The PDK used here is IHP SG13G2 with a modified .lib file: the timing, capacitance and power values were changed, while the .lef, .gds and wire RC files are unchanged. All results below are for the modified .lib, and differ from what the original PDK gives.

### src/rtl/prog_arb_pkg.sv
// Shared types for the program-memory write arbiter: FSM states,
// write-source select encoding and default bus widths.
package prog_arb_pkg;

    localparam int ADDR_W_DEF = 4;
    localparam int DATA_W_DEF = 8;

    typedef enum logic [2:0] {
        ST_RUN,
        ST_TO_PROG,
        ST_PROG,
        ST_DRAIN,
        ST_TO_RUN
    } state_t;

    typedef enum logic [1:0] {
        SRC_NONE,
        SRC_CPU,
        SRC_SER,
        SRC_MAN
    } src_t;

    // Every state other than RUN belongs to the PROGRAM side.
    function automatic logic is_prog_side(state_t s);
        return s != ST_RUN;
    endfunction

    // Only these two states may hand the port to the serial or manual source.
    function automatic logic is_prog_grant(state_t s);
        return (s == ST_PROG) || (s == ST_DRAIN);
    endfunction

endpackage

### src/rtl/prog_write_arbiter_if.sv
// Bundle of write-source inputs, the memory write port and status flags.
// The slave modport is the arbiter's view; the master modport is the
// view of whatever drives the sources and watches the memory port.
interface prog_write_arbiter_if #(
    parameter int ADDR_W = 4,
    parameter int DATA_W = 8
);
    logic              prog_mode;
    logic              cpu_we;
    logic [ADDR_W-1:0] cpu_addr;
    logic [DATA_W-1:0] cpu_data;
    logic              ser_we;
    logic [ADDR_W-1:0] ser_addr;
    logic [DATA_W-1:0] ser_data;
    logic              man_we;
    logic [ADDR_W-1:0] man_addr;
    logic [DATA_W-1:0] man_data;
    logic              mem_we;
    logic [ADDR_W-1:0] mem_addr;
    logic [DATA_W-1:0] mem_data;
    logic              cpu_stall;
    logic              in_prog;
    logic              busy;
    logic              ser_ovf;

    modport slave (
        input  prog_mode, cpu_we, cpu_addr, cpu_data,
               ser_we, ser_addr, ser_data,
               man_we, man_addr, man_data,
        output mem_we, mem_addr, mem_data,
               cpu_stall, in_prog, busy, ser_ovf
    );

    modport master (
        output prog_mode, cpu_we, cpu_addr, cpu_data,
               ser_we, ser_addr, ser_data,
               man_we, man_addr, man_data,
        input  mem_we, mem_addr, mem_data,
               cpu_stall, in_prog, busy, ser_ovf
    );

endinterface

### src/rtl/prog_wr_fifo.sv
// Small synchronous FIFO of {addr, data} pairs holding serial-loader
// writes until the arbiter can grant them. A push into a full FIFO is
// accepted only when a pop happens in the same cycle.
module prog_wr_fifo #(
    parameter int ADDR_W = 4,
    parameter int DATA_W = 8,
    parameter int DEPTH  = 2
) (
    input  logic              clk,
    input  logic              rst,
    input  logic              push,
    input  logic [ADDR_W-1:0] push_addr,
    input  logic [DATA_W-1:0] push_data,
    input  logic              pop,
    output logic [ADDR_W-1:0] pop_addr,
    output logic [DATA_W-1:0] pop_data,
    output logic              full,
    output logic              empty
);

    localparam int PW = $clog2(DEPTH);

    logic [ADDR_W+DATA_W-1:0] store [DEPTH];
    logic [PW:0]              wr_ptr;
    logic [PW:0]              rd_ptr;
    logic                     do_push;
    logic                     do_pop;

    // Extra pointer bit tells full from empty when the indexes coincide.
    assign empty   = (wr_ptr == rd_ptr);
    assign full    = (wr_ptr[PW] != rd_ptr[PW]) &&
                     (wr_ptr[PW-1:0] == rd_ptr[PW-1:0]);
    assign do_pop  = pop && !empty;
    assign do_push = push && (!full || do_pop);

    assign {pop_addr, pop_data} = store[rd_ptr[PW-1:0]];

    // Pointer update; reset discards all queued entries.
    always_ff @(posedge clk) begin
        if (rst) begin
            wr_ptr <= '0;
            rd_ptr <= '0;
        end else begin
            if (do_push) wr_ptr <= wr_ptr + (PW+1)'(1);
            if (do_pop)  rd_ptr <= rd_ptr + (PW+1)'(1);
        end
    end

    // Entry storage; contents are don't-care until pointed at.
    always_ff @(posedge clk) begin
        if (do_push) store[wr_ptr[PW-1:0]] <= {push_addr, push_data};
    end

endmodule

### src/rtl/prog_write_arbiter.sv
// Owner of the program-memory write port. Shares it between the CPU
// (RUN only), the serial loader (queued) and the manual programmer
// (edge-captured), sequencing RUN/PROGRAM changes through guard states.
// Optional feature: define PROG_ARB_RR_EN for round-robin between the
// serial and manual sources; otherwise serial has fixed priority.
module prog_write_arbiter
    import prog_arb_pkg::*;
#(
    parameter int ADDR_W    = ADDR_W_DEF,
    parameter int DATA_W    = DATA_W_DEF,
    parameter int SER_DEPTH = 2
) (
    input logic                 clk,
    input logic                 rst,
    prog_write_arbiter_if.slave bus
);

    state_t            state;
    state_t            state_nxt;
    src_t              sel;

    logic              fifo_full;
    logic              fifo_empty;
    logic              fifo_pop;
    logic [ADDR_W-1:0] fifo_addr;
    logic [DATA_W-1:0] fifo_data;

    logic              man_q;
    logic              man_edge;
    logic              man_pend;
    logic [ADDR_W-1:0] man_addr_q;
    logic [DATA_W-1:0] man_data_q;

    logic              ser_req;
    logic              man_req;
    logic [ADDR_W-1:0] wr_addr;
    logic [DATA_W-1:0] wr_data;

    logic              mem_we_q;
    logic [ADDR_W-1:0] mem_addr_q;
    logic [DATA_W-1:0] mem_data_q;
    logic              ovf_q;

`ifdef PROG_ARB_RR_EN
    // Set when serial won the most recent contended grant.
    logic              rr_last_ser;
`endif

    assign ser_req  = !fifo_empty;
    assign man_req  = man_pend;
    assign fifo_pop = (sel == SRC_SER);
    assign man_edge = bus.man_we && !man_q;

    prog_wr_fifo #(
        .ADDR_W (ADDR_W),
        .DATA_W (DATA_W),
        .DEPTH  (SER_DEPTH)
    ) u_fifo (
        .clk       (clk),
        .rst       (rst),
        .push      (bus.ser_we),
        .push_addr (bus.ser_addr),
        .push_data (bus.ser_data),
        .pop       (fifo_pop),
        .pop_addr  (fifo_addr),
        .pop_data  (fifo_data),
        .full      (fifo_full),
        .empty     (fifo_empty)
    );

    // State register.
    always_ff @(posedge clk) begin
        if (rst) state <= ST_RUN;
        else     state <= state_nxt;
    end

    // Next state and write-source grant.
    always_comb begin
        state_nxt = state;
        sel       = SRC_NONE;
        case (state)
            ST_RUN: begin
                if (bus.cpu_we)    sel       = SRC_CPU;
                if (bus.prog_mode) state_nxt = ST_TO_PROG;
            end
            ST_TO_PROG: state_nxt = ST_PROG;
            ST_PROG: begin
                if (!bus.prog_mode) state_nxt = ST_DRAIN;
            end
            ST_DRAIN: begin
                if (bus.prog_mode)                state_nxt = ST_PROG;
                else if (fifo_empty && !man_pend) state_nxt = ST_TO_RUN;
            end
            ST_TO_RUN: state_nxt = ST_RUN;
            default:   state_nxt = ST_RUN;
        endcase

        if (is_prog_grant(state)) begin
`ifdef PROG_ARB_RR_EN
            if (ser_req && man_req) sel = rr_last_ser ? SRC_MAN : SRC_SER;
            else if (ser_req)       sel = SRC_SER;
            else if (man_req)       sel = SRC_MAN;
`else
            if (ser_req)      sel = SRC_SER;
            else if (man_req) sel = SRC_MAN;
`endif
        end
    end

    // Address/data of the granted source.
    always_comb begin
        wr_addr = mem_addr_q;
        wr_data = mem_data_q;
        case (sel)
            SRC_CPU: begin wr_addr = bus.cpu_addr; wr_data = bus.cpu_data;   end
            SRC_SER: begin wr_addr = fifo_addr;    wr_data = fifo_data;      end
            SRC_MAN: begin wr_addr = man_addr_q;   wr_data = man_data_q;     end
            default: begin wr_addr = mem_addr_q;   wr_data = mem_data_q;     end
        endcase
    end

    // Registered memory port: one-cycle write pulse, address/data hold.
    always_ff @(posedge clk) begin
        if (rst) begin
            mem_we_q   <= 1'b0;
            mem_addr_q <= '0;
            mem_data_q <= '0;
        end else begin
            mem_we_q   <= (sel != SRC_NONE);
            mem_addr_q <= wr_addr;
            mem_data_q <= wr_data;
        end
    end

    // Manual capture: a new edge overrides a same-cycle grant so the
    // newest switch setting is never lost.
    always_ff @(posedge clk) begin
        if (rst) begin
            man_q      <= 1'b0;
            man_pend   <= 1'b0;
            man_addr_q <= '0;
            man_data_q <= '0;
        end else begin
            man_q <= bus.man_we;
            if (man_edge && is_prog_side(state)) begin
                man_pend   <= 1'b1;
                man_addr_q <= bus.man_addr;
                man_data_q <= bus.man_data;
            end else if (sel == SRC_MAN) begin
                man_pend   <= 1'b0;
            end
        end
    end

    // Sticky overflow: a strobe dropped because the FIFO stayed full.
    always_ff @(posedge clk) begin
        if (rst)                                         ovf_q <= 1'b0;
        else if (bus.ser_we && fifo_full && !fifo_pop)   ovf_q <= 1'b1;
    end

`ifdef PROG_ARB_RR_EN
    // Round-robin pointer moves only on contended grants.
    always_ff @(posedge clk) begin
        if (rst)                   rr_last_ser <= 1'b0;
        else if (ser_req && man_req && sel != SRC_NONE)
                                   rr_last_ser <= (sel == SRC_SER);
    end
`endif

    assign bus.mem_we    = mem_we_q;
    assign bus.mem_addr  = mem_addr_q;
    assign bus.mem_data  = mem_data_q;
    assign bus.cpu_stall = bus.cpu_we && (state != ST_RUN);
    assign bus.in_prog   = is_prog_side(state);
    assign bus.busy      = (state != ST_RUN) || !fifo_empty || man_pend;
    assign bus.ser_ovf   = ovf_q;

endmodule

### src/flat_wrapper.sv
// flat-port wrapper written by rule: the top's interface ports become plain ports
module prog_write_arbiter_flat import prog_arb_pkg::*;
#(
    parameter int ADDR_W    = ADDR_W_DEF,
    parameter int DATA_W    = DATA_W_DEF,
    parameter int SER_DEPTH = 2
)
  (clk, rst, bus_prog_mode, bus_cpu_we, bus_cpu_addr, bus_cpu_data, bus_ser_we, bus_ser_addr, bus_ser_data, bus_man_we, bus_man_addr, bus_man_data, bus_mem_we, bus_mem_addr, bus_mem_data, bus_cpu_stall, bus_in_prog, bus_busy, bus_ser_ovf);
  prog_write_arbiter_if #(.ADDR_W(ADDR_W), .DATA_W(DATA_W)) bus_i ();
  input logic clk;
  input logic rst;
  input wire logic [$bits(bus_i.prog_mode)-1:0] bus_prog_mode;
  input wire logic [$bits(bus_i.cpu_we)-1:0] bus_cpu_we;
  input wire logic [$bits(bus_i.cpu_addr)-1:0] bus_cpu_addr;
  input wire logic [$bits(bus_i.cpu_data)-1:0] bus_cpu_data;
  input wire logic [$bits(bus_i.ser_we)-1:0] bus_ser_we;
  input wire logic [$bits(bus_i.ser_addr)-1:0] bus_ser_addr;
  input wire logic [$bits(bus_i.ser_data)-1:0] bus_ser_data;
  input wire logic [$bits(bus_i.man_we)-1:0] bus_man_we;
  input wire logic [$bits(bus_i.man_addr)-1:0] bus_man_addr;
  input wire logic [$bits(bus_i.man_data)-1:0] bus_man_data;
  output wire logic [$bits(bus_i.mem_we)-1:0] bus_mem_we;
  output wire logic [$bits(bus_i.mem_addr)-1:0] bus_mem_addr;
  output wire logic [$bits(bus_i.mem_data)-1:0] bus_mem_data;
  output wire logic [$bits(bus_i.cpu_stall)-1:0] bus_cpu_stall;
  output wire logic [$bits(bus_i.in_prog)-1:0] bus_in_prog;
  output wire logic [$bits(bus_i.busy)-1:0] bus_busy;
  output wire logic [$bits(bus_i.ser_ovf)-1:0] bus_ser_ovf;
  assign bus_i.prog_mode = bus_prog_mode;
  assign bus_i.cpu_we = bus_cpu_we;
  assign bus_i.cpu_addr = bus_cpu_addr;
  assign bus_i.cpu_data = bus_cpu_data;
  assign bus_i.ser_we = bus_ser_we;
  assign bus_i.ser_addr = bus_ser_addr;
  assign bus_i.ser_data = bus_ser_data;
  assign bus_i.man_we = bus_man_we;
  assign bus_i.man_addr = bus_man_addr;
  assign bus_i.man_data = bus_man_data;
  assign bus_mem_we = bus_i.mem_we;
  assign bus_mem_addr = bus_i.mem_addr;
  assign bus_mem_data = bus_i.mem_data;
  assign bus_cpu_stall = bus_i.cpu_stall;
  assign bus_in_prog = bus_i.in_prog;
  assign bus_busy = bus_i.busy;
  assign bus_ser_ovf = bus_i.ser_ovf;
  prog_write_arbiter #(.ADDR_W(ADDR_W), .DATA_W(DATA_W), .SER_DEPTH(SER_DEPTH)) u_core (.clk(clk), .rst(rst), .bus(bus_i));
endmodule
### config.mk
export PLATFORM = ihp-sg13g2
export DESIGN_NAME = prog_write_arbiter_flat
export DESIGN_NICKNAME = d
export VERILOG_FILES = /design/src/rtl/prog_arb_pkg.sv /design/src/rtl/prog_write_arbiter_if.sv /design/src/rtl/prog_wr_fifo.sv /design/src/rtl/prog_write_arbiter.sv /design/src/flat_wrapper.sv
export SDC_FILE = /design/constraint.sdc
export NUM_CORES = 1
export LEC_CHECK = 0
export BUFFER_PORTS_ARGS = -buffer_cell sg13g2_buf_2
export CORE_MARGIN = 20
export CORE_UTILIZATION = 50
export CTS_CLUSTER_DIAMETER = 60
export DETAILED_ROUTE_END_ITERATION = 16
export LIB_FILES = /design/modified/sg13g2_stdcell_typ_1p20V_25C.lib
export PLACE_DENSITY = 0.71
export SYNTH_ARGS = -nofsm -noshare
export SYNTH_HDL_FRONTEND = slang
export SYNTH_SLANG_ARGS = --single-unit
### constraint.sdc
create_clock -name clk -period 4.52 [get_ports clk]
set_input_delay 0.226 -clock clk [delete_from_list [all_inputs] [get_ports clk]]
set_output_delay 0.226 -clock clk [all_outputs]
set_load 0.03 [all_outputs]
### ihp-sg13g2_excerpts/config.mk
# From ihp-sg13g2/config.mk (excerpt)
# The design's config.mk overrides what is set with ?=.
export DONT_USE_CELLS += \
sg13g2_lgcp_1 \
sg13g2_sighold \
sg13g2_slgcp_1 \
sg13g2_dfrbp_2
export MIN_ROUTING_LAYER    ?= Metal2
export MAX_ROUTING_LAYER    ?= Metal5
### ihp-sg13g2_excerpts/tech.lef
# From ihp-sg13g2/lef/sg13g2_tech.lef (excerpt)
LAYER Metal1
  TYPE ROUTING ;
  DIRECTION HORIZONTAL ;
  PITCH 0.42 ;
  WIDTH 0.16 ;
END Metal1
LAYER Metal2
  TYPE ROUTING ;
  DIRECTION VERTICAL ;
  PITCH 0.48 ;
  WIDTH 0.20 ;
END Metal2
LAYER Metal3
  TYPE ROUTING ;
  DIRECTION HORIZONTAL ;
  PITCH 0.42 ;
  WIDTH 0.20 ;
END Metal3
LAYER Metal4
  TYPE ROUTING ;
  DIRECTION VERTICAL ;
  PITCH 0.48 ;
  WIDTH 0.20 ;
END Metal4
LAYER Metal5
  TYPE ROUTING ;
  DIRECTION HORIZONTAL ;
  PITCH 0.42 ;
  WIDTH 0.20 ;
END Metal5
# From ihp-sg13g2/lef/sg13g2_stdcell.lef (excerpt)
SITE CoreSite
  CLASS CORE ;
  SIZE 0.48 BY 3.78 ;
END CoreSite
### ihp-sg13g2_excerpts/setRC.tcl
# From ihp-sg13g2/setRC.tcl (excerpt)
# Resistance in kohm and capacitance in pF, per um of wire. Final timing uses extracted values instead.
set_layer_rc -layer Metal2 -resistance 2.53519E-03 -capacitance 1.69121E-04
set_layer_rc -layer Metal3 -resistance 1.54329E-03 -capacitance 1.82832E-04
set_layer_rc -layer Metal4 -resistance 6.31424E-04 -capacitance 1.66454E-04
set_layer_rc -layer Metal5 -resistance 6.84051E-04 -capacitance 8.57431E-05
set_wire_rc -signal -resistance 2.07259E-03 -capacitance 1.73072E-04
set_wire_rc -clock -resistance 2.48603E-03 -capacitance 1.44812E-04
### ihp-sg13g2_excerpts/modified/cells.lib
/* modified .lib: these are not the original PDK's values */
/* Excerpt of the modified library that the flow read. It holds, for a selection of cell families,
   the type with the most total area after synthesis of run 1. It also covers part of the worst
   setup path after layout of run 1. Some of that path's arcs have their delay table, with only the
   index points near the path's slews and loads. Where several tables fit an arc's edges, the
   slowest sets its delay; tables that set no delay on this path are left out. The other tables are
   samples, cut to their first index points. Everything else is left out. */
/* /design/modified/sg13g2_stdcell_typ_1p20V_25C.lib (modified) */
library (sg13g2_stdcell_typ_1p20V_25C) {
  delay_model : table_lookup;
  capacitive_load_unit (1,pf);
  leakage_power_unit : "1pW";
  time_unit : "1ns";
  voltage_unit : "1V";
  input_threshold_pct_fall : 50;
  input_threshold_pct_rise : 50;
  nom_voltage : 1.2;
  output_threshold_pct_fall : 50;
  output_threshold_pct_rise : 50;
  slew_lower_threshold_pct_fall : 20;
  slew_lower_threshold_pct_rise : 20;
  slew_upper_threshold_pct_fall : 80;
  slew_upper_threshold_pct_rise : 80;
  power_lut_template (POWER_7x7ds1) {
    variable_1 : input_transition_time;
    variable_2 : total_output_net_capacitance;
  }
  lu_table_template (TIMING_DELAY_7x7ds1) {
    variable_1 : input_net_transition;
    variable_2 : total_output_net_capacitance;
  }
  power_lut_template (passive_POWER_7x1ds1) {
    variable_1 : input_transition_time;
  }
  cell (sg13g2_a21oi_1) {
    area : 9.072;
    cell_leakage_power : 216.362;
    pin (Y) {
      direction : "output";
      function : "!((A1*A2)+B1)";
    }
    pin (A1) {
      direction : "input";
      capacitance : 0.00253169;
    }
    pin (A2) {
      direction : "input";
      capacitance : 0.00256157;
    }
    pin (B1) {
      direction : "input";
      capacitance : 0.00241776;
    }
  }
  cell (sg13g2_a221oi_1) {
    area : 14.5152;
    pin (Y) {
      direction : "output";
      function : "!((A1*A2)+(B1*B2)+C1)";
      timing () {
        related_pin : "A2";
        timing_sense : negative_unate;
        timing_type : combinational;
        when : "(A1 * B1 * !B2 * !C1)";
        cell_rise (TIMING_DELAY_7x7ds1) {
          index_1 ("0.0966, 0.174");
          index_2 ("0.001, 0.0234, 0.039");
          values ( \
            "0.281398, 0.661128, 0.920884", \
            "0.32026, 0.70539, 0.965559" \
          );
        }
      }
    }
    pin (A1) {
      direction : "input";
      capacitance : 0.0024919;
    }
    pin (A2) {
      direction : "input";
      capacitance : 0.00252207;
    }
    pin (B1) {
      direction : "input";
      capacitance : 0.00245661;
    }
    pin (B2) {
      direction : "input";
      capacitance : 0.0025373;
    }
    pin (C1) {
      direction : "input";
      capacitance : 0.00239896;
    }
  }
  cell (sg13g2_and4_1) {
    area : 14.5152;
    cell_leakage_power : 209.634;
    pin (X) {
      direction : "output";
      function : "(A*B*C*D)";
      timing () {
        related_pin : "A";
        timing_sense : positive_unate;
        timing_type : combinational;
        cell_rise (TIMING_DELAY_7x7ds1) {
          index_1 ("0.0186, 0.0966, 0.174");
          index_2 ("0.001, 0.0234, 0.039");
          values ( \
            "0.143367, 0.247779, 0.305195", \
            "0.181264, 0.28654, 0.343854", \
            "0.212216, 0.318648, 0.376343" \
          );
        }
      }
    }
    pin (A) {
      direction : "input";
      capacitance : 0.00255935;
    }
    pin (B) {
      direction : "input";
      capacitance : 0.00269545;
    }
    pin (C) {
      direction : "input";
      capacitance : 0.00269049;
    }
    pin (D) {
      direction : "input";
      capacitance : 0.00269908;
    }
  }
  cell (sg13g2_buf_1) {
    area : 7.2576;
    pin (X) {
      direction : "output";
      function : "A";
      timing () {
        related_pin : "A";
        timing_sense : positive_unate;
        timing_type : combinational;
        cell_rise (TIMING_DELAY_7x7ds1) {
          index_1 ("0.3294, 0.6408");
          index_2 ("0.0234, 0.039");
          values ( \
            "0.300002, 0.364355", \
            "0.368532, 0.432333" \
          );
        }
        cell_fall (TIMING_DELAY_7x7ds1) {
          index_1 ("0.0186, 0.0966, 0.174, 0.3294");
          index_2 ("0.001, 0.0234, 0.039, 0.0648, 0.108");
          values ( \
            "0.0779935, 0.159679, 0.211306, 0.296249, 0.438296", \
            "0.126512, 0.210361, 0.262086, 0.347097, 0.489162", \
            "0.156023, 0.241927, 0.293813, 0.37905, 0.521058", \
            "0.196433, 0.287992, 0.339737, 0.425069, 0.567124" \
          );
        }
      }
    }
    pin (A) {
      direction : "input";
      capacitance : 0.00174281;
    }
  }
  cell (sg13g2_buf_8) {
    area : 23.5872;
    cell_leakage_power : 983.62;
    pin (X) {
      direction : "output";
      function : "A";
    }
    pin (A) {
      direction : "input";
      capacitance : 0.00659565;
    }
  }
  cell (sg13g2_dfrbpq_1) {
    area : 48.9888;
    cell_leakage_power : 643.25;
    pin (Q) {
      direction : "output";
      function : "IQ";
      timing () {
        related_pin : "CLK";
        timing_sense : non_unate;
        timing_type : rising_edge;
        cell_fall (TIMING_DELAY_7x7ds1) {
          index_1 ("0.0186, 0.0966, 0.174");
          index_2 ("0.0234, 0.039");
          values ( \
            "0.253033, 0.294915", \
            "0.298692, 0.34074", \
            "0.329249, 0.371251" \
          );
        }
      }
    }
    pin (CLK) {
      direction : "input";
      capacitance : 0.00332362;
      internal_power () {
        rise_power (passive_POWER_7x1ds1) {
          index_1 ("0.0186, 0.0966, 0.174");
          values ( \
            "0.010384, 0.0100209, 0.0100457" \
          );
        }
      }
    }
    pin (D) {
      direction : "input";
      capacitance : 0.00170354;
    }
    pin (RESET_B) {
      direction : "input";
      capacitance : 0.00610399;
    }
    ff (IQ,IQN) {
      clear : "RESET_B'";
      clocked_on : "CLK";
      next_state : "D";
    }
  }
  cell (sg13g2_inv_1) {
    area : 5.4432;
    cell_leakage_power : 148.058;
    pin (Y) {
      direction : "output";
      function : "!(A)";
      timing () {
        related_pin : "A";
        timing_sense : negative_unate;
        timing_type : combinational;
        cell_rise (TIMING_DELAY_7x7ds1) {
          index_1 ("0.0186, 0.0966");
          index_2 ("0.001, 0.0234, 0.039");
          values ( \
            "0.0357826, 0.147721, 0.222958", \
            "0.0693101, 0.221639, 0.299875" \
          );
        }
      }
    }
    pin (A) {
      direction : "input";
      capacitance : 0.00246601;
    }
  }
  cell (sg13g2_mux2_1) {
    area : 18.144;
    cell_leakage_power : 588.75;
    pin (X) {
      direction : "output";
      function : "(!S*A0)+(S*A1)";
      timing () {
        related_pin : "A0";
        timing_sense : positive_unate;
        timing_type : combinational;
        cell_rise (TIMING_DELAY_7x7ds1) {
          index_1 ("0.0186, 0.0966, 0.174");
          index_2 ("0.001, 0.0234");
          values ( \
            "0.104979, 0.198819", \
            "0.152169, 0.246451", \
            "0.184282, 0.27975" \
          );
        }
      }
      internal_power () {
        related_pin : "S";
        rise_power (POWER_7x7ds1) {
          index_1 ("0.0186, 0.0966, 0.174");
          index_2 ("0.001, 0.0234, 0.039");
          values ( \
            "0.00717065, 0.00747132, 0.00749305", \
            "0.00709849, 0.00738392, 0.00743005", \
            "0.00707384, 0.00730334, 0.007352" \
          );
        }
      }
    }
    pin (A0) {
      direction : "input";
      capacitance : 0.00241908;
    }
    pin (A1) {
      direction : "input";
      capacitance : 0.00250961;
    }
    pin (S) {
      direction : "input";
      capacitance : 0.00439377;
    }
  }
  cell (sg13g2_nand2_1) {
    area : 7.2576;
    cell_leakage_power : 129.181;
    pin (Y) {
      direction : "output";
      function : "!(A*B)";
      internal_power () {
        related_pin : "B";
        rise_power (POWER_7x7ds1) {
          index_1 ("0.0186, 0.0966");
          index_2 ("0.001, 0.0234, 0.039");
          values ( \
            "0.00128516, 0.00138236, 0.0013661", \
            "0.00118465, 0.00129268, 0.0012961" \
          );
        }
      }
    }
    pin (A) {
      direction : "input";
      capacitance : 0.00300137;
    }
    pin (B) {
      direction : "input";
      capacitance : 0.00309724;
    }
  }
  cell (sg13g2_nand3_1) {
    area : 9.072;
    pin (Y) {
      direction : "output";
      function : "!(A*B*C)";
      timing () {
        related_pin : "A";
        timing_sense : negative_unate;
        timing_type : combinational;
        cell_fall (TIMING_DELAY_7x7ds1) {
          index_1 ("0.174, 0.3294, 0.6408");
          index_2 ("0.001, 0.0234, 0.039");
          values ( \
            "0.10276, 0.302795, 0.417329", \
            "0.129775, 0.373448, 0.499349", \
            "0.169018, 0.482027, 0.632714" \
          );
        }
      }
    }
    pin (A) {
      direction : "input";
      capacitance : 0.00299496;
    }
    pin (B) {
      direction : "input";
      capacitance : 0.00312987;
    }
    pin (C) {
      direction : "input";
      capacitance : 0.00309834;
    }
  }
  cell (sg13g2_nor2_1) {
    area : 7.2576;
    cell_leakage_power : 208.967;
    pin (Y) {
      direction : "output";
      function : "!(A+B)";
    }
    pin (A) {
      direction : "input";
      capacitance : 0.003588;
    }
    pin (B) {
      direction : "input";
      capacitance : 0.00344449;
    }
  }
  cell (sg13g2_nor2b_2) {
    area : 12.7008;
    pin (Y) {
      direction : "output";
      function : "!(A+!B_N)";
      timing () {
        related_pin : "B_N";
        timing_sense : positive_unate;
        timing_type : combinational;
        cell_fall (TIMING_DELAY_7x7ds1) {
          index_1 ("0.0966, 0.174");
          index_2 ("0.001, 0.0468");
          values ( \
            "0.191244, 0.300034", \
            "0.235353, 0.346642" \
          );
        }
      }
    }
    pin (A) {
      direction : "input";
      capacitance : 0.00669255;
    }
    pin (B_N) {
      direction : "input";
      capacitance : 0.00316295;
    }
  }
  cell (sg13g2_o21ai_1) {
    area : 9.072;
    cell_leakage_power : 217.821;
    pin (Y) {
      direction : "output";
      function : "!((A1+A2)*B1)";
      timing () {
        related_pin : "B1";
        timing_sense : negative_unate;
        timing_type : combinational;
        when : "(!A1 * A2)";
        cell_rise (TIMING_DELAY_7x7ds1) {
          index_1 ("0.0966, 0.174, 0.3294");
          index_2 ("0.0234, 0.039");
          values ( \
            "0.220884, 0.301021", \
            "0.275175, 0.361876", \
            "0.362364, 0.467898" \
          );
        }
      }
    }
    pin (A1) {
      direction : "input";
      capacitance : 0.003911;
    }
    pin (A2) {
      direction : "input";
      capacitance : 0.0038751;
    }
    pin (B1) {
      direction : "input";
      capacitance : 0.00372317;
    }
  }
  cell (sg13g2_or3_1) {
    area : 12.7008;
    cell_leakage_power : 196.296;
    pin (X) {
      direction : "output";
      function : "(A+B+C)";
      timing () {
        related_pin : "A";
        timing_sense : positive_unate;
        timing_type : combinational;
        cell_rise (TIMING_DELAY_7x7ds1) {
          index_1 ("0.0186, 0.0966");
          index_2 ("0.001, 0.0234, 0.039");
          values ( \
            "0.0664931, 0.136163, 0.181184", \
            "0.108605, 0.178681, 0.223661" \
          );
        }
      }
    }
    pin (A) {
      direction : "input";
      capacitance : 0.0028796;
    }
    pin (B) {
      direction : "input";
      capacitance : 0.00280567;
    }
    pin (C) {
      direction : "input";
      capacitance : 0.00266742;
    }
  }
  cell (sg13g2_tiehi) {
    area : 7.2576;
    cell_leakage_power : 100.454;
    pin (L_HI) {
      direction : "output";
      function : "1";
    }
  }
  cell (sg13g2_xnor2_1) {
    area : 14.5152;
    cell_leakage_power : 358.371;
    pin (Y) {
      direction : "output";
      function : "!(A^B)";
      timing () {
        related_pin : "A";
        timing_sense : non_unate;
        timing_type : combinational;
        cell_rise (TIMING_DELAY_7x7ds1) {
          index_1 ("0.0186, 0.0966, 0.174");
          index_2 ("0.001, 0.0234");
          values ( \
            "0.069627, 0.238611", \
            "0.10488, 0.279786", \
            "0.12678, 0.31535" \
          );
        }
      }
    }
    pin (A) {
      direction : "input";
      capacitance : 0.00455365;
    }
    pin (B) {
      direction : "input";
      capacitance : 0.00412153;
    }
  }
}
(results with the modified .lib)
======== The excerpt's cells in the synthesized netlist of run 1 ========
cells by type
  cell                           count  area of all instances (sq um)
  dfrbpq_1                       60     2939.3
  mux2_1                         25     453.6
  nand2_1                        42     304.8
  a21oi_1                        30     272.2
  a221oi_1                       13     188.7
  and4_1                         11     159.7
  nand3_1                        15     136.1
  o21ai_1                        15     136.1
  buf_8                          5      117.9
  buf_1                          15     108.9
  nor2_1                         9      65.3
  xnor2_1                        3      43.5
  nor2b_2                        2      25.4
  inv_1                          3      16.3
  or3_1                          1      12.7
  tiehi                          1      7.3
  types not in the excerpt (13)  64     701.7
  total                          314    5689.5

======== Cell delays on the worst setup path of the routed design of run 1 ========
Loads are pin plus wire capacitance. Wire resistance can move a delay away from a plain table lookup.
start of the path
  path kind ............................... reg2reg
  launch clock arrival .................... 0.4596 ns
arc by arc
  cell      arc       edges         input wire delay (ns)  input slew (ns)  fanout  load capacitance (pF)  arc delay (ns)
  dfrbpq_1  CLK -> Q  rise -> fall  0.0000                 0.0488           6       0.0290                 0.2857
  nor2b_2   B_N -> Y  fall -> fall  0.0001                 0.1144           2       0.0110                 0.2254
  buf_1     A -> X    fall -> fall  0.0001                 0.0871           8       0.0384                 0.2534
  buf_1     A -> X    fall -> fall  0.0006                 0.1837           8       0.0402                 0.3000
  o21ai_1   B1 -> Y   fall -> rise  0.0004                 0.1928           8       0.0332                 0.3412
  buf_1     A -> X    rise -> rise  0.0004                 0.5263           8       0.0372                 0.3998
  nand3_1   A -> Y    rise -> fall  0.0006                 0.2357           1       0.0057                 0.1594
  a221oi_1  A2 -> Y   fall -> rise  0.0000                 0.1233           1       0.0042                 0.3490
end of the path
  data arrival time ....................... 2.7758 ns
  required time ........................... 4.7570 ns
  setup slack ............................. 1.9811 ns

(results with the modified .lib)
==> results.py, run 1 <==
metrics = {
    "cts": {
        "cts_max_path_buffers": 2,
        "cts_inserted_buffers": 17,
        "cts_tree": "built",
        "clkTransAtPathRegs_ps": 50,
        "clock-root-buffer": "sg13g2_buf_4",
        "insertion_delay_ps": 460,
        "numClockSinks": 60,
        "cts_max_level": 4,
    },
    "job": {
        "maxCapViolCount": 0,
    },
    "synth": {
        "synth-seq-area-share_pct": 51.7,
        "yosysWarnings": 1,
        "syn_avg_cell_area_um2": 18.1,
        "syn_area_um2": 5690,
        "synth_top_cells_by_area": "sg13g2_dfrbpq_1, sg13g2_mux2_1, sg13g2_nand2_1",
        "yosys.cell_count.top_type": "sg13g2_dfrbpq_1",
        "flip_flop_and_latch_count_after_synthesis": 60,
        "netlist.area_leader.share_pct": 51.7,
        "post_synth_num_cell_types": 29,
        "syn-instance-count": 314,
        "yosys.area.top_type": "sg13g2_dfrbpq_1",
        "synthFlopType": "sg13g2_dfrbpq_1",
        "synth_common_cells": "sg13g2_dfrbpq_1, sg13g2_nand2_1, sg13g2_a21oi_1, sg13g2_mux2_1",
    },
    "critical_path": {
        "cp_slowest_stage_delay_ps": 400,
        "crit_path_cell_trace": "nor2b_2, buf_1, buf_1, o21ai_1, buf_1, nand3_1, a221oi_1",
        "critical_path_class": "flip-flop to flip-flop",
        "critical_path_s_most_frequent_cell": "sg13g2_buf_1",
        "critical_path.max_fanout": 8,
        "critPathArrivalTime_ps": 2780,
        "critical_path_data_required_time_ps": 4760,
        "worst_setup_path_start_kind": "flip-flop",
        "rrSetupSlack_ps": 1980,
        "critPathSlowestCell": "sg13g2_buf_1",
        "cp-end-kind": "flip-flop",
    },
    "cells_and_area": {
        "multi_input_comb_area_um2": 2400,
        "final.fill_count": 553,
        "layout.cell_area.non_filler_um2": 7020,
        "antennaDiodeCount": 0,
        "ff_latch_area_um2": 2940,
        "num-nets-final": 496,
        "syn_to_final_growth_pct": 23.4,
        "post_route_cells_drive_above_1_share_pct": 18.4,
    },
    "place": {
        "port_buffers": 58,
        "postPlaceCellArea_um2": 6550,
        "gp_congestion": 0.529,
        "hpwl_um": 8770,
    },
    "status": {
        "violations_in_the_final_reports": "max-fanout violations",
        "status": "finished with violations",
    },
    "global_routing": {
        "grt_pass1_vias": 2739,
        "first_pass_grt_wire_length_um": 16900,
        "grt_util_all_layers_pct": 7.08,
        "grt_max_degree": 17,
        "grt_antenna_before_repair": 0,
        "overflow": 0,
    },
    "floorplan": {
        "die-height_um": 147,
        "design.portCount": 59,
        "tapCellCount": 0,
        "core.rowCount": 27,
        "start_util_pct": 52.6,
        "fp.coreArea_um2": 10800,
        "die_w_um": 147,
        "floorplan.die_area_um2": 21500,
    },
    "power_and_ir_drop": {
        "p_sw_uw": 306,
        "max-vdd-ir-drop_uv": 2670,
        "power_share_of_the_clock_group_pct": 31.9,
        "power.density_nw_per_um2": 213,
        "pint_uw": 1190,
        "p_seq_share_pct": 53.6,
        "comb_power_share_pct": 14.5,
        "cellLeakagePower_uw": 0.466,
        "totalPowerFinal_uw": 1500,
        "switching_share_pct": 20.5,
    },
    "timing": {
        "grt_setup_unrepaired": "false",
        "slew_violations": 0,
        "drv_fanout": 1,
        "hold_violations": 0,
        "max_slew.worst_pin.slew_ps": 526,
        "layout_worst_path_cycle_share_pct": 56.2,
        "fmax_ghz": 0.394,
        "fin_skew_ps": 5.88,
        "fin_crit_ps": 2540,
        "tns_ps": 0,
        "timing.max_slew.rel_slack_pct": 79.0,
        "setup_viol": 0,
    },
    "drt": {
        "detailedRoute.firstPassIterationCount": 4,
        "vias_per_cell": 5.60,
        "via_count": 2555,
        "drc": 0,
        "wl_per_cell_um": 23.8,
        "detailedRoute.firstIterationViolations": 120,
        "finalWirelength_um": 10800,
        "final_antenna_net_count": 0,
    },
    "worst_hold_path": {
        "hold_path_class": "input port to flip-flop",
    },
}
metal layers:
layer	wire length, um	track usage, %
Metal5	0	0
Metal4	133	0
Metal3	5120	12.1
Metal2	5580	16.7
critical path: cells and delay by family (launching register included):
family / cells / cell delay (ps)
AO/OA/AOI/OAI: 2 / 690
AND/OR/NAND/NOR: 2 / 390
buffers and inverters: 3 / 950
flip-flops: 1 / 290
flip-flops by register name, indices dropped and copies added, names as in the netlist, named ones only:
signal,count
u_core.u_fifo.rd_ptr,2
u_core.state,3
u_core.man_q,1
u_core.bus.mem_data,8
u_core.u_fifo.store,24
u_core.man_addr_q,4
u_core.man_data_q,8
u_core.bus.mem_we,1
u_core.bus.ser_ovf,1
u_core.bus.mem_addr,4
u_core.man_pend,1
u_core.u_fifo.wr_ptr,2
repair_timing:
item / in CTS / in global routing
endpoints found under the hold margin: 0 / 1
setup buffers: 0 / 0
gates resized for setup: 0 / 0
hold buffers: 0 / 1
metrics by stage:
step                      utilization [%]  hold slack (ps)  setup slack, ps  instances
final                                64.8             19.5             1980        456
after global routing                 64.8             1.85             1800        456
after CTS                            64.7             6.36             2020        455
after detailed placement             60.5              398             2040        434
after global placement               60.5              397             2190        434
after floorplan                         -              373             2870        373
cell usage in the layout, fill, tap and decap left out, types with 9 or more instances in the layout:
cell	Yosys	final
sg13g2_dfrbpq_1	60	60
sg13g2_a221oi_1	13	13
sg13g2_nand2_1	42	42
sg13g2_and4_1	11	11
sg13g2_nand3b_1	13	13
sg13g2_buf_8	5	16
sg13g2_a22oi_1	12	12
sg13g2_a21oi_1	30	30
sg13g2_buf_1	15	31
sg13g2_tiehi	1	60
sg13g2_buf_2	5	58
sg13g2_nand3_1	15	15
sg13g2_mux2_1	25	25
sg13g2_nor2_1	9	9
sg13g2_nand2b_1	15	15
sg13g2_o21ai_1	15	15
final timing paths:
path / start / endpoint / cells past startpoint
hold reg to reg: u_core.u_fifo.store[0][4] / u_core.u_fifo.store[0][4] / 1
hold / removal: rst / u_core.u_fifo.wr_ptr[0] / 2
setup / recovery: u_core.state[1] / u_core.bus.mem_data[1] / 7
setup reg to reg: u_core.state[1] / u_core.bus.mem_data[1] / 7
power groups by stage:
stage	combinational (uW)	clock (uW)	sequential, uW
final	217	478	803
after CTS	217	487	805
after global routing	240	507	810
after floorplan	145	0	819
after global placement	211	0	812
after detailed placement	215	0	814
area by class of cell:
| type | count | area share (%) |
|---|---|---|
| clock buffers | 21 | 6.41 |
| repair buffers | 90 | 10.9 |
| inverters | 4 | 0.388 |
| flip-flops and latches | 60 | 41.9 |
| tie cells | 60 | 6.20 |
| multi-input cells | 221 | 34.2 |
cells by family (layout without fill, tap and decap cells):
kind of cell           Yosys count  in the layout  share of synthesized area (%)
AND/OR/NAND/NOR                120            120                           19.9
multiplexers                    25             25                           7.97
AO/OA/AOI/OAI                   70             70                           12.8
flip-flops                      60             60                           51.7
buffers and inverters           32            115                           6.03
XOR/XNOR                         6              6                           1.53
other                            1             60                          0.128
No activity file was read; power rests on OpenSTA's default activity.
==> inputs of run 2 (changes only) <==
--- a/config.mk
+++ b/config.mk
@@ -5,13 +5,14 @@
 export SDC_FILE = /design/constraint.sdc
 export NUM_CORES = 1
 export LEC_CHECK = 0
+export ABC_AREA = 1
 export BUFFER_PORTS_ARGS = -buffer_cell sg13g2_buf_2
 export CORE_MARGIN = 20
 export CORE_UTILIZATION = 50
 export CTS_CLUSTER_DIAMETER = 60
 export DETAILED_ROUTE_END_ITERATION = 16
 export LIB_FILES = /design/modified/sg13g2_stdcell_typ_1p20V_25C.lib
-export PLACE_DENSITY = 0.71
+export PLACE_DENSITY = 0.73
 export SYNTH_ARGS = -nofsm -noshare
 export SYNTH_HDL_FRONTEND = slang
 export SYNTH_SLANG_ARGS = --single-unit
==> constraint.sdc (replaced) <==
create_clock -name clk -period 2.21 [get_ports clk]
set_input_delay 0.1105 -clock clk [delete_from_list [all_inputs] [get_ports clk]]
set_output_delay 0.1105 -clock clk [all_outputs]
set_load 0.03 [all_outputs]
(results with the modified .lib)
==> run 2 against run 1 <==
Against the previous run: the flow still finishes with violations (max-fanout violations); clock power is 110% higher; register-to-register slack worse by 1900 ps; combinational power grew to 3.6 times the previous value; utilization is 3.0 points higher; worst hold slack better by 6.8 ps; count of clock-buffer cells in the layout stayed put; total power is 130% higher; non-clock buffer count is 23 higher; sequential share of layout area is 4.6 points lower; critical endpoint is now u_core.man_data_q[3]; highest routed layer unchanged.
==> results.py, run 2 <==
metrics = {
    "status": {
        "status": "finished with violations",
        "violations_in_the_final_reports": "max-fanout violations",
    },
    "drt": {
        "dr_wl_metal4_um": 224,
        "finalWirelength_um": 11200,
        "wl_metal2_um": 6410,
        "metal3RoutedLength_um": 4520,
        "drc": 0,
        "final_antenna_net_count": 0,
        "via_count": 2876,
        "detailedRoute.firstIterationViolations": 179,
        "detailedRoute.firstPassIterationCount": 4,
        "vias_per_cell": 4.68,
        "wl_per_cell_um": 18.1,
    },
    "cells_and_area": {
        "fin_util_pct": 67.9,
        "antennaDiodeCount": 0,
        "syn_to_final_growth_pct": 29.6,
        "layout.cell_area.non_filler_um2": 7890,
        "num-nets-final": 655,
        "commonest_cells_after_routing_fill_and_taps_aside": "sg13g2_nand2_1, sg13g2_inv_1, sg13g2_buf_2, sg13g2_dfrbpq_1, sg13g2_tiehi",
        "post_route_cells_drive_above_1_share_pct": 19.3,
        "final.fill_count": 616,
        "largest_register_ff_count": 24,
        "layout_commonest_cell": "sg13g2_nand2_1",
    },
    "floorplan": {
        "fp.coreArea_um2": 11600,
        "start_util_pct": 52.3,
        "die_w_um": 150,
        "die-height_um": 150,
        "floorplan.die_area_um2": 22600,
        "tapCellCount": 0,
        "core.rowCount": 28,
        "design.portCount": 59,
    },
    "global_routing": {
        "first_pass_grt_wire_length_um": 17900,
        "grt_pass1_vias": 3018,
        "grt_antenna_before_repair": 0,
        "grt_max_degree": 17,
        "overflow": 0,
        "grt_util_all_layers_pct": 7.11,
    },
    "worst_hold_path": {
        "whs_endpoint": "u_core.man_addr_q[1]",
        "min_from": "rst",
        "hold_path_class": "input port to flip-flop",
        "hold_depth": 4,
    },
    "critical_path": {
        "critical_path.max_fanout": 8,
        "crit-reg2reg-capture": "u_core.man_data_q[3]",
        "critical_path_data_required_time_ps": 2530,
        "ff2ff_path_depth": 9,
        "cp-end-kind": "flip-flop",
        "worst_setup_path_start_kind": "flip-flop",
        "critical_path_class": "flip-flop to flip-flop",
        "regToRegStartpoint": "u_core.state[1]",
        "critPathArrivalTime_ps": 2410,
        "rrSetupSlack_ps": 120,
    },
    "cts": {
        "cts_inserted_buffers": 17,
        "postCtsSetupBuffers": 0,
        "clkTransAtPathRegs_ps": 50,
        "insertion_delay_ps": 470,
        "clock-root-buffer": "sg13g2_buf_4",
        "numClockSinks": 60,
        "cts_max_path_buffers": 2,
        "cts_max_level": 4,
        "cts_tree": "built",
    },
    "power_and_ir_drop": {
        "p_sw_uw": 859,
        "pint_uw": 2630,
        "power.density_nw_per_um2": 443,
        "p_seq_share_pct": 49.4,
        "power_share_of_the_clock_group_pct": 28.3,
        "switching_share_pct": 24.6,
        "max-vdd-ir-drop_uv": 4690,
        "cellLeakagePower_uw": 0.462,
        "totalPowerFinal_uw": 3490,
        "comb_power_share_pct": 22.2,
    },
    "timing": {
        "timing.max_slew.rel_slack_pct": 87.6,
        "setup_viol": 0,
        "drv_fanout": 1,
        "tns_ps": 0,
        "slew_violations": 0,
        "fin_crit_ps": 2090,
        "fin_skew_ps": 4.26,
        "hold_violations": 0,
        "layout_worst_path_cycle_share_pct": 94.6,
        "max_slew.worst_pin.slew_ps": 311,
        "fmax_ghz": 0.478,
        "grt_setup_unrepaired": "false",
    },
    "synth": {
        "synth_common_cells": "sg13g2_nand2_1, sg13g2_inv_1, sg13g2_dfrbpq_1, sg13g2_nand2b_1, sg13g2_nand3_1",
        "post_synth_num_cell_types": 19,
        "synthFlopType": "sg13g2_dfrbpq_1",
        "yosys.area.top_type": "sg13g2_dfrbpq_1",
        "synth_top_cells_by_area": "sg13g2_dfrbpq_1, sg13g2_nand2_1, sg13g2_nand2b_1",
        "syn_avg_cell_area_um2": 13.8,
        "netlist.area_leader.share_pct": 48.3,
        "yosysWarnings": 1,
        "synth-seq-area-share_pct": 48.3,
        "syn_area_um2": 6090,
        "yosys.cell_count.top_type": "sg13g2_nand2_1",
        "flip_flop_and_latch_count_after_synthesis": 60,
        "syn-instance-count": 441,
    },
    "place": {
        "port_buffers": 58,
        "gp_congestion": 0.493,
        "postPlaceCellArea_um2": 6990,
        "hpwl_um": 8620,
    },
    "job": {
        "maxCapViolCount": 0,
    },
}
## run 2: cell count changes in the layout (fill, tap and decap cells not counted), moves of 18 or more
cell	previous run	this run
sg13g2_dlygate4sd3_1	1	27
sg13g2_inv_1	3	77
sg13g2_nand3_1	15	43
sg13g2_mux2_1	25	0
sg13g2_o21ai_1	15	42
sg13g2_nand2_1	42	92
sg13g2_nand2b_1	15	54
sg13g2_inv_2	0	18
sg13g2_a21oi_1	30	0
## run 2: cell type report
class,count,area (um2),area share [%]
inverter,96,561,7.10
clock buffer,21,450,5.70
multi-input combinational,265,2330,29.5
tie,60,435,5.52
sequential,60,2940,37.2
timing repair buffer,113,1180,15.0
## run 2: cell families (layout without fill, tap and decap cells)
kind of cell / after synthesis / count (layout) / share of synthesized area, %
AND/OR/NAND/NOR: 221 / 221 / 31.5
other: 1 / 60 / 0.119
flip-flops: 60 / 60 / 48.3
buffers and inverters: 115 / 230 / 13.4
XOR/XNOR: 2 / 2 / 0.477
AO/OA/AOI/OAI: 42 / 42 / 6.26
## run 2: what timing repair did
item	4_1_cts	5_1_grt
endpoints found under the hold margin	36	0
gates resized for setup	0	5
hold buffers	27	0
endpoints found under the setup margin	0	2
## run 2: routing by layer
| metal | global-route usage (%) | part of all wire [%] | vias up |
|---|---|---|---|
| Metal1 | - | - | 1655 |
| Metal2 | 18.6 | 57 | 1186 |
| Metal3 | 10.8 | 41 | 35 |
| Metal4 | 0 | 2.0 | 0 |
| Metal5 | 0 | 0 | - |
## run 2: how the worst max path moves through the flow
stage	to	startpoint	slack, ps	cells past startpoint
2_1_floorplan	u_core.man_addr_q[0]	u_core.state[1]	820	8
3_3_place_gp	u_core.bus.mem_data[2]	u_core.state[1]	470	10
3_5_place_dp	u_core.bus.mem_data[7]	u_core.state[1]	400	8
4_1_cts	u_core.man_data_q[3]	u_core.state[1]	50	9
5_1_grt	u_core.man_data_q[3]	u_core.state[2]	10	9
6_report	u_core.man_data_q[3]	u_core.state[1]	120	9
## run 2: per-stage QoR
stage / cells / worst slack, ps / hold slack, ps
3_5_place_dp: 567 / 398 / 357
4_1_cts: 615 / 45.1 / 1.46
6_report: 615 / 120 / 26.3
2_1_floorplan: 500 / 823 / 227
5_1_grt: 615 / 9.61 / 22.7
3_3_place_gp: 567 / 466 / 349
## run 2: worst max-delay path: stages, from the launching register on
cell and delay (ps):
sg13g2_dfrbpq_1 260, sg13g2_inv_2 130, sg13g2_nand2_2 100, sg13g2_nand3_1 130, sg13g2_buf_2 220, sg13g2_buf_4 190, sg13g2_nand2b_1 80, sg13g2_nand3_1 140
sg13g2_dlygate4sd3_1 630, sg13g2_inv_1 70
## run 2: power groups by stage
stage,Clock [uW],Combinational [uW],Sequential (uW)
floorplan,0,520,1780
global placement,0,719,1750
detailed placement,0,734,1750
CTS,1010,773,1730
global route,1060,867,1740
finish,990,777,1730
==> inputs of run 3 (changes only) <==
--- a/config.mk
+++ b/config.mk
@@ -8,11 +8,11 @@
 export ABC_AREA = 1
 export BUFFER_PORTS_ARGS = -buffer_cell sg13g2_buf_2
 export CORE_MARGIN = 20
-export CORE_UTILIZATION = 50
+export CORE_UTILIZATION = 51
 export CTS_CLUSTER_DIAMETER = 60
 export DETAILED_ROUTE_END_ITERATION = 16
 export LIB_FILES = /design/modified/sg13g2_stdcell_typ_1p20V_25C.lib
-export PLACE_DENSITY = 0.73
+export PLACE_DENSITY = 0.74
 export SYNTH_ARGS = -nofsm -noshare
 export SYNTH_HDL_FRONTEND = slang
 export SYNTH_SLANG_ARGS = --single-unit
(results with the modified .lib)
==> run 3 against run 2 <==
Against the previous run: the run still ends with max-fanout violations unresolved; register-to-register slack improved by 250 ps; combinational power fell by 0.6%; via count rose by 1.9%; non-clock buffer count did not move; critical path depth fell by 1; maximum frequency rose by 14%; worst setup slack improved by 250 ps; critical endpoint is now u_core.bus.mem_data[1]; largest cell class unchanged.
==> results.py, run 3 (same netlist as run 2, synthesis figures left out) <==
metrics = {
    "global_routing": {
        "overflow": 0,
        "first_pass_grt_wire_length_um": 17500,
        "grt_max_degree": 17,
        "grt_util_all_layers_pct": 7.10,
        "grt_antenna_before_repair": 0,
        "grt_pass1_vias": 2885,
    },
    "timing": {
        "drv_fanout": 1,
        "setup_viol": 0,
        "fmax_ghz": 0.543,
        "layout_worst_path_cycle_share_pct": 83.3,
        "grt_setup_unrepaired": "false",
        "fin_skew_ps": 7.11,
        "hold_violations": 0,
        "tns_ps": 0,
        "fin_crit_ps": 1840,
        "max_slew.worst_pin.slew_ps": 265,
        "timing.max_slew.rel_slack_pct": 89.4,
        "slew_violations": 0,
    },
    "cells_and_area": {
        "largest_register_ff_count": 24,
        "final_cells": 615,
        "commonest_cells_after_routing_fill_and_taps_aside": "sg13g2_nand2_1, sg13g2_inv_1, sg13g2_dfrbpq_1, sg13g2_tiehi, sg13g2_buf_2",
        "post_route_cells_drive_above_1_share_pct": 18.9,
        "final.fill_count": 614,
        "layout_commonest_cell": "sg13g2_nand2_1",
        "syn_to_final_growth_pct": 29.2,
        "antennaDiodeCount": 0,
        "num-nets-final": 655,
    },
    "drt": {
        "finalWirelength_um": 11000,
        "final_antenna_net_count": 0,
        "detailedRoute.firstPassIterationCount": 4,
        "detailedRoute.firstIterationViolations": 165,
        "via_count": 2930,
        "vias_per_cell": 4.76,
        "drc": 0,
        "wl_per_cell_um": 18.0,
    },
    "status": {
        "violations_in_the_final_reports": "max-fanout violations",
        "status": "finished with violations",
    },
    "critical_path": {
        "regToRegStartpoint": "u_core.state[1]",
        "ff2ff_path_depth": 8,
        "rrSetupSlack_ps": 370,
        "worst_setup_path_start_kind": "flip-flop",
        "critical_path.max_fanout": 6,
        "cp-end-kind": "flip-flop",
        "critical_path_class": "flip-flop to flip-flop",
        "critPathArrivalTime_ps": 2180,
        "critical_path_data_required_time_ps": 2550,
        "crit-reg2reg-capture": "u_core.bus.mem_data[1]",
    },
    "floorplan": {
        "design.portCount": 59,
        "fp.coreArea_um2": 11500,
        "start_util_pct": 52.8,
        "tapCellCount": 0,
        "core.rowCount": 28,
        "floorplan.die_area_um2": 22300,
        "die-height_um": 149,
        "die_w_um": 149,
    },
    "worst_hold_path": {
        "whs_endpoint": "u_core.u_fifo.wr_ptr[0]",
        "hold_path_class": "input port to flip-flop",
        "hold_depth": 5,
        "min_from": "bus_ser_we",
    },
    "cts": {
        "cts_max_level": 4,
        "numClockSinks": 60,
        "clkTransAtPathRegs_ps": 50,
        "cts_max_path_buffers": 2,
        "cts_tree": "built",
        "holdBufCountCts": 25,
        "insertion_delay_ps": 470,
        "postCtsSetupBuffers": 0,
        "cts_inserted_buffers": 17,
        "clock-root-buffer": "sg13g2_buf_4",
        "post_cts_resized": 0,
    },
    "power_and_ir_drop": {
        "cellLeakagePower_uw": 0.449,
        "max-vdd-ir-drop_uv": 7860,
        "power.density_nw_per_um2": 443,
    },
    "place": {
        "placedCellCount": 569,
        "port_buffers": 58,
        "gp_congestion": 0.501,
        "hpwl_um": 8580,
    },
    "job": {
        "maxCapViolCount": 0,
    },
}
[run 3: layout make-up]
class | count | area (um2) | area share (%)
Clock buffer | 21 | 450 | 5.72
Tie cell | 60 | 435 | 5.54
Timing Repair Buffer | 113 | 1160 | 14.7
Sequential cell | 60 | 2940 | 37.4
Inverter | 96 | 559 | 7.10
Multi-Input combinational cell | 265 | 2330 | 29.6
[run 3: worst max-delay path by stage]
| stage | from | to | cells past startpoint |
|---|---|---|---|
| 4_1_cts | u_core.state[1] | u_core.bus.mem_data[1] | 8 |
| 2_1_floorplan | u_core.state[1] | u_core.man_addr_q[0] | 8 |
| 5_1_grt | u_core.state[1] | u_core.bus.mem_data[1] | 8 |
| 3_3_place_gp | u_core.state[1] | u_core.bus.mem_data[7] | 8 |
| 3_5_place_dp | u_core.state[1] | u_core.bus.mem_data[1] | 8 |
| 6_report | u_core.state[1] | u_core.bus.mem_data[1] | 8 |
[run 3: report_power, final]
part / total [uW] / switching, uW / internal [uW]
registers: 1730 / 76.5 / 1650
logic: 772 / 470 / 302
clock network: 988 / 312 / 676
[run 3: per-layer routing]
metal   global-route usage, %  routed length [um]  up-vias
Metal1                      -                   -     1663
Metal2                   19.9                6430     1200
Metal4                  0.253                 383        0
Metal3                   9.59                4230       67
Metal5                      0                   0        -
[run 3: worst max-delay path, cell delays in order (launching register included)]
cell and delay (ps):
sg13g2_dfrbpq_1 240, sg13g2_inv_1 200, sg13g2_nand3_1 310, sg13g2_buf_1 280, sg13g2_buf_1 240, sg13g2_o21ai_1 200, sg13g2_nand3_1 120, sg13g2_nand2_1 60
sg13g2_inv_1 50
[run 3: through the flow]
step                      power (uW)  area [um2]  worst slack, ps  utilization [%]  hold slack, ps
after CTS                       3500        7870              386             68.2            12.7
after global placement          2460        7010              516             60.8             352
after detailed placement        2480        7010              421             60.8             355
after global routing            3650        7870              203             68.2            22.8
after floorplan                 2300        6520              823                -             227
final                           3490        7870              369             68.2            28.1
